$ cat src/rtl/neuron_layer_pingpong.sv
// Double-buffered neuron layer store: writes fill a shadow bank while the consumer
// reads the active bank; a commit swaps them once the consumer has released the active one.
module neuron_layer_pingpong #(
  parameter int unsigned SIZE     = 16,
  parameter int unsigned LAYER_SZ = 2,
  parameter int unsigned ADDR_W   = $clog2(LAYER_SZ)
) (
  input  logic                               clk,
  input  logic                               rst_n,
  input  logic                               wr_valid,
  output logic                               wr_ready,
  input  logic [SIZE-1:0]                    wr_value,
  input  logic [ADDR_W-1:0]                  wr_addr,
  input  logic                               wr_addr_sel,
  input  logic                               wr_last,
  output logic                               out_valid,
  input  logic                               out_ready,
  output logic [LAYER_SZ-1:0][SIZE-1:0]      values,
  output logic                               addr_err
);

  localparam int unsigned PTR_W = $clog2(LAYER_SZ);
  localparam logic [PTR_W-1:0] PTR_LAST = PTR_W'(LAYER_SZ - 1);

  typedef enum logic {FILL, PEND} state_e;

  state_e                             state_q, state_d;
  logic                               sel_q, sel_d;
  logic [1:0][LAYER_SZ-1:0][SIZE-1:0] bank_q, bank_d;
  logic [PTR_W-1:0]                   ptr_q, ptr_d;
  logic                               ovalid_q, ovalid_d;
  logic                               err_q, err_d;

  logic accept;
  logic commit;
  logic swap;
  logic bank_free;

  // State register; reset clears both banks and any partial or pending fill.
  always_ff @(posedge clk or negedge rst_n) begin
    if (!rst_n) begin
      state_q  <= FILL;
      sel_q    <= 1'b0;
      bank_q   <= '0;
      ptr_q    <= '0;
      ovalid_q <= 1'b0;
      err_q    <= 1'b0;
    end else begin
      state_q  <= state_d;
      sel_q    <= sel_d;
      bank_q   <= bank_d;
      ptr_q    <= ptr_d;
      ovalid_q <= ovalid_d;
      err_q    <= err_d;
    end
  end

  // Next state: the write lands in the shadow bank first, so a swap on the
  // same edge publishes it together with the rest of the layer.
  always_comb begin
    state_d   = state_q;
    sel_d     = sel_q;
    bank_d    = bank_q;
    ptr_d     = ptr_q;
    ovalid_d  = ovalid_q;
    err_d     = err_q;
    commit    = 1'b0;
    swap      = 1'b0;
    bank_free = !ovalid_q || out_ready;
    accept    = wr_valid && (state_q == FILL);

    if (accept) begin
      if (wr_addr_sel) begin
        if (32'(wr_addr) < LAYER_SZ) begin
          bank_d[~sel_q][wr_addr] = wr_value;
        end else begin
          err_d = 1'b1;
        end
        commit = wr_last;
      end else begin
        bank_d[~sel_q][ptr_q] = wr_value;
        ptr_d  = ptr_q + PTR_W'(1);
        commit = wr_last || (ptr_q == PTR_LAST);
      end
      if (commit) begin
        ptr_d = '0;
      end
    end

    case (state_q)
      FILL: begin
        if (commit) begin
          if (bank_free) begin
            swap = 1'b1;
          end else begin
            state_d = PEND;
          end
        end else if (ovalid_q && out_ready) begin
          ovalid_d = 1'b0;
        end
      end
      PEND: begin
        if (out_ready) begin
          swap    = 1'b1;
          state_d = FILL;
        end
      end
      default: state_d = FILL;
    endcase

    // Outgoing active bank is wiped so it re-enters service as a clean shadow.
    if (swap) begin
      sel_d         = ~sel_q;
      bank_d[sel_q] = '0;
      ovalid_d      = 1'b1;
    end
  end

  assign wr_ready  = (state_q == FILL);
  assign out_valid = ovalid_q;
  assign values    = bank_q[sel_q];
  assign addr_err  = err_q;

endmodule
$ cat config.mk
export PLATFORM = asap7
export DESIGN_NAME = neuron_layer_pingpong
export DESIGN_NICKNAME = d
export VERILOG_FILES = /design/src/rtl/neuron_layer_pingpong.sv
export SDC_FILE = /design/constraint.sdc
export NUM_CORES = 1
export LEC_CHECK = 0
export BUFFER_PORTS_ARGS = -buffer_cell BUFx3_ASAP7_75t_R
export CORE_UTILIZATION = 55
export CORNER = TC
export CTS_BUF_LIST = BUFx8_ASAP7_75t_R
export CTS_CLUSTER_SIZE = 30
export DETAILED_ROUTE_END_ITERATION = 10
export PLACE_DENSITY = 0.78
export SLEW_MARGIN = 20
export SYNTH_ARGS = -nofsm -noshare
export SYNTH_HDL_FRONTEND = slang
export SYNTH_SLANG_ARGS = --single-unit
export TNS_END_PERCENT = 10
$ cat constraint.sdc
# times in ps, capacitances in fF
create_clock -name clk -period 270 [get_ports clk]
set_input_delay 54 -clock clk [delete_from_list [all_inputs] [get_ports clk]]
set_output_delay 54 -clock clk [all_outputs]
set_load 0.5 [all_outputs]
==> results.yml, run 1 <==
power:
  ir_worst_vdd_mv: 7.033
  comb_power_share_pct: 49.7
  p_seq_share_pct: 35.7
  p_leak_uw: 0.04014
  switching_share_pct: 32.48
  totalPowerFinal_uw: 1655
  power.share.clock_pct: 14.5
  internal-power_uw: 1118
  power_density_mw_per_mm2: 26500
  p_switching_uw: 537.5
die:
  start_util_pct: 56.06
  die_w_microns: 11.57
  die_area_sq_um: 133.8
  floorplan.rows: 35
  die_h_microns: 11.57
  ioPinCount: 58
  core_area_sq_um: 89.81
worst_setup_path:
  cp.arrival_ps: 319
  crit_fanout: 32
  start_kind: "flop"
  end_kind: "flop"
  worst-path-buf-inv: 0
  cp_slowest_cell: "DFFASRHQNx1"
  crit_chain: "OR2x2, AO221x1, AO21x2, OA211x2"
  crit_type: "reg2reg"
  cp_top_family: "compound AO/OA/AOI/OAI gates"
  cpPeakStageDelay_ps: 71
  required_ps: 316
grt:
  overflow: 0
  grt_pass1_vias: 3397
  grt_max_degree: 69
  grt_usage_pct: 9.296
  grt_pass1_wl_microns: 1622
sta:
  setup_viol: 32
  maxSlewHeadroom_pct: 58.97
  finalHoldViolCount: 0
  maxSlewViolCount: 0
  tightestPinTransition_ps: 131.3
  fin_skew_ps: 2.615
  final.setup.worst_slack_ps: -2.622
  timing.final.crit_share_pct: 101.0
  max_freq_mhz: 3668
  finalCriticalPeriod_ps: 272.6
  rsz0062_at_grt: "yes"
layout:
  nets: 465
  drive_gt1_share_pct: 43.18
  syn_to_final_growth_pct: 24.04
  fillCellCount: 483
  finalInstanceArea_sq_um: 62.45
  diodes: 0
  final_cell_mix: "DFFASRHQNx1 (68), TIEHIx1 (68), NAND2x1 (67)"
clock_tree:
  cts_sinks: 68
  postCtsHoldBufs: 0
  root_buffer: "BUFx8"
  numCtsBuffers: 9
  path_clk_slew_ps: 15
  cts_tree: "built"
  cts_buffer_depth: 2
  htree_levels: 3
  clk_latency_ps: 52
hold_path:
  hold_class: "in2reg"
status:
  outcome: "complete, but fails checks"
  violations: "negative setup slack"
placed_design:
  gp_congestion: 0.5288
  io_buffers: 56
  hpwlAfterDp_microns: 642.1
  post-place-ws_ps: 1.879
  post_dp_cell_area_sq_um: 59.65
synthesis:
  syn_inst: 318
  syn_area_sq_um: 50.35
  yosysSeqAreaShare_pct: 51.20
  avgSynthCellArea_sq_um: 0.1583
  postSynth.asyncResetShare_pct: 100.0
  yosys_warnings: 1
  ys_ff_latch: 68
  ys.flop_type: "DFFASRHQNx1"
  ys_types: 23
routing:
  first_pass_iters: 3
  wire_per_inst_microns: 1.874
  drc: 0
  num_vias: 3548
  drt_iter0_markers: 177
  antenna_left: 0
  routed_wl_microns: 969
  viasPerCell: 6.863
job:
  max_cap_violations: 0
## per-layer routing
layer | routed length (microns) | GRT usage [%] | up-vias | part of all wire (%)
M6 | 0 | 0 | 0 | 0
M1 | - | - | 1283 | -
M7 | 0 | 0 | - | 0
M4 | 120 | 2.616 | 44 | 12
M2 | 339 | 22.48 | 1950 | 35
M5 | 38 | 3.356 | 0 | 3.9
M3 | 471 | 17.59 | 271 | 49
## cell usage after synthesis (7+ instances only)
library cell	instances	share of area, %
DFFASRHQNx1	68	51
NAND2x1	67	12
OA211x2	65	15
AND2x2	33	5.7
AOI21x1	32	7.4
BUFx2	14	2.0
BUFx3	10	1.7
INVx1	7	0.61
## state kept, by name (all words and copies together) (netlist names)
name,flops
bank_q,64
out_valid,1
ptr_q,1
sel_q,1
state_q,1
## area by class of cell
class	instances	area, sq um	area share (%)
clock buffers	10	1.750	2.802
clock inverters	6	0.3645	0.5837
inverters	7	0.3353	0.5370
multi-input cells	215	22.05	35.30
flip-flops and latches	68	25.78	41.28
well taps	70	2.041	3.269
tie cells	69	3.018	4.833
repair buffers	72	7.115	11.39
## power groups by stage
| stage | Combinational, uW | Clock, uW | Sequential [uW] |
|---|---|---|---|
| 5_1_grt | 868 | 251 | 601 |
| 4_1_cts | 828 | 242 | 591 |
| 6_report | 823 | 241 | 592 |
| 2_1_floorplan | 564 | 0 | 584 |
| 3_5_place_dp | 788 | 0 | 599 |
| 3_3_place_gp | 782 | 0 | 597 |
## stage by stage
step	TNS [ps]	cells	util, %	hold slack, ps
2_1_floorplan	0	385	-	32.84
3_3_place_gp	0	498	66.41	68.27
3_5_place_dp	0	498	66.41	68.62
4_1_cts	-3.980	517	69.53	11.04
5_1_grt	-654.8	517	69.53	10.67
6_report	-35.89	517	69.53	11.89
## cells by family (layout without fill, tap and decap cells)
| group | after synthesis | count (layout) | share of synthesized area, % |
|---|---|---|---|
| other | 2 | 69 | 0.1738 |
| AND/OR/NAND/NOR | 108 | 108 | 18.82 |
| flip-flops | 68 | 68 | 51.20 |
| AO/OA/AOI/OAI | 106 | 106 | 24.65 |
| buffers and inverters | 33 | 95 | 4.836 |
| XOR/XNOR | 1 | 1 | 0.3186 |
## worst paths after layout
check	start	depth (start not counted)	slack, ps	end
setup / recovery	ptr_q	4	-3	bank_q[18]
hold / removal	out_ready	2	12	state_q
setup reg to reg	ptr_q	4	-3	bank_q[18]
hold reg to reg	out_valid	2	79	state_q
max in group asynchronous	rst_n	2	207	bank_q[57]
min in group asynchronous	rst_n	2	14	bank_q[0]
## timing repair
action                                  in CTS  in global routing
pin swaps                                    0                 48
setup buffers                                3                  0
endpoints found under the setup margin      32                 96
hold endpoints to repair                     0                  0
resized for setup                            8                  0
Note: power is estimated with default switching activity, not from simulation.
==> inputs of run 2 (changes only) <==
--- a/config.mk
+++ b/config.mk
@@ -6,13 +6,13 @@
 export NUM_CORES = 1
 export LEC_CHECK = 0
 export BUFFER_PORTS_ARGS = -buffer_cell BUFx3_ASAP7_75t_R
+export CORE_MARGIN = 1.2
 export CORE_UTILIZATION = 55
 export CORNER = TC
 export CTS_BUF_LIST = BUFx8_ASAP7_75t_R
 export CTS_CLUSTER_SIZE = 30
 export DETAILED_ROUTE_END_ITERATION = 10
 export PLACE_DENSITY = 0.78
-export SLEW_MARGIN = 20
 export SYNTH_ARGS = -nofsm -noshare
 export SYNTH_HDL_FRONTEND = slang
 export SYNTH_SLANG_ARGS = --single-unit
==> run 2 against run 1 <==
The run still ends with negative setup slack unresolved. Count of clock-buffer cells in the layout did not move. Critical path depth rose by 1. Hold slack got worse by 0.60 ps. Global-route usage fell by 0.32 points. Via count rose by 1.2%. Die area rose by 7.0%. Register-to-register slack got worse by 5 ps. Non-clock buffer count rose by 7. Core utilization rose by 3.8 points. Worst setup slack got worse by 10 ps. Largest cell class unchanged.
==> results.yml, run 2 (synthesis gave the netlist of run 1 again) <==
die:
  die_h_microns: 11.97
  die_area_sq_um: 143.2
  core_area_sq_um: 87.25
  die_w_microns: 11.97
  start_util_pct: 57.70
  floorplan.rows: 34
  ioPinCount: 58
placed_design:
  gp_congestion: 0.5198
  io_buffers: 56
  placed_cells: 496
  hpwlAfterDp_microns: 662.4
worst_setup_path:
  crit_chain: "BUFx6f, BUFx6f, AND2x2, AOI21x1, BUFx3"
  r2r_start: "ptr_q"
  startpoint: "sel_q"
  cp_slowest_cell: "DFFASRHQNx1"
  cp_top_family: "buffers and inverters"
  worst-path-buf-inv: 3
  crit_type: "reg2out"
  cpPeakStageDelay_ps: 67
  reg2reg_setup_slack_ps: -8
  end_kind: "primary output"
  start_kind: "flop"
  worst_path_most_repeated_cell: "BUFx6f"
  required_ps: 216
  crit_fanout: 6
  cp.arrival_ps: 229
job:
  max_cap_violations: 0
clock_tree:
  numCtsBuffers: 9
  path_clk_slew_ps: 16
  cts_sinks: 68
  postCtsHoldBufs: 0
  htree_levels: 3
  clk_latency_ps: 52
  root_buffer: "BUFx8"
  cts_buffer_depth: 2
  cts_tree: "built"
sta:
  setup_viol: 75
  fin_skew_ps: 2.780
  finalHoldViolCount: 0
  timing.final.crit_share_pct: 104.7
  timing.hold.ws_ps: 11.29
  rsz0062_at_grt: "yes"
  tightestPinTransition_ps: 108.1
  finalCriticalPeriod_ps: 282.8
  maxSlewHeadroom_pct: 66.20
  final.setup.worst_slack_ps: -12.78
  maxSlewViolCount: 0
  max_freq_mhz: 3536
routing:
  antenna_left: 0
  viasPerCell: 6.875
  first_pass_iters: 4
  wire_per_inst_microns: 2.000
  routed_wl_microns: 1044
  drc: 0
  num_vias: 3589
  drt_iter0_markers: 108
layout:
  drive_gt1_share_pct: 44.05
  finalNonFillerCells: 522
  utilization_pct: 73.30
  largest_register: "bank_q"
  largest_register_ff_count: 64
  syn_to_final_growth_pct: 27.02
  final_cell_mix: "DFFASRHQNx1 (68), TIEHIx1 (68), NAND2x1 (67)"
  diodes: 0
  nets: 472
grt:
  grt_pass1_wl_microns: 1615
  grt_pass1_vias: 3250
  grt_max_degree: 37
  overflow: 0
  grt_usage_pct: 8.981
power:
  p_leak_uw: 0.04239
  power_density_mw_per_mm2: 27210
  ir_worst_vdd_mv: 7.846
status:
  outcome: "complete, but fails checks"
  violations: "negative setup slack"
hold_path:
  hold_class: "in2async"
==> run 2: cell types whose count changed in the layout (fill, tap and decap cells not counted) <==
cell     previous run  this run
BUFx12f             1         3
BUFx3              61        63
BUFx4f              0         2
INVx3               1         2
INVx2               4         0
BUFx6f              9        10
INVx6               0         1
AND2x2             33        27
AND2x4              0         6
INVx4               1         3
==> run 2: stage by stage <==
step | setup WS (ps) | total power, uW | setup TNS (ps) | instance area [sq um]
floorplan | 26.26 | 1147 | 0 | 53.28
global placement | 1.611 | 1380 | 0 | 59.59
detailed placement | 0.5071 | 1390 | 0 | 59.59
CTS | -12.49 | 1701 | -356.1 | 63.07
global route | -19.34 | 1800 | -948.1 | 63.95
finish | -12.78 | 1740 | -471.6 | 63.95
==> run 2: worst paths after layout <==
| path | end | depth (start not counted) |
|---|---|---|
| max | values[18] | 5 |
| min | bank_q[58] | 1 |
| max reg2reg | bank_q[37] | 4 |
| min reg2reg | state_q | 2 |
| max in group asynchronous | bank_q[49] | 2 |
| min in group clk | state_q | 2 |
==> run 2: area by class of cell <==
cell class	count	area, sq um
clock buffer	10	1.750
tie	69	3.018
sequential	68	25.78
fill	425	23.30
tap	68	1.983
clock inverter	6	0.4811
timing repair buffer	79	8.194
multi-input combinational	215	22.39
inverter	7	0.3499
==> run 2: what timing repair did <==
item                                    in CTS  in global routing
setup buffers                                4                  1
gates cloned                                 3                  2
endpoints found under the setup margin      48                 96
gates resized for setup                     16                 14
pin swaps                                    8                 44
==> run 2: layer usage <==
metal / track usage (%) / share of wire [%] / up-vias / routed length [microns]
M1: - / - / 1297 / -
M2: 20.83 / 36 / 2023 / 381
M3: 17.84 / 50 / 228 / 519
M4: 2.433 / 9.9 / 41 / 103
M5: 3.014 / 3.8 / 0 / 40
M6: 0 / 0 / 0 / 0
M7: 0 / 0 / - / 0
==> run 2: report_power, final <==
part,internal [uW],leakage (uW),switching (uW)
Sequential,482,0.0115,111
Clock,135,0.00292,119
Combinational,552,0.0280,341
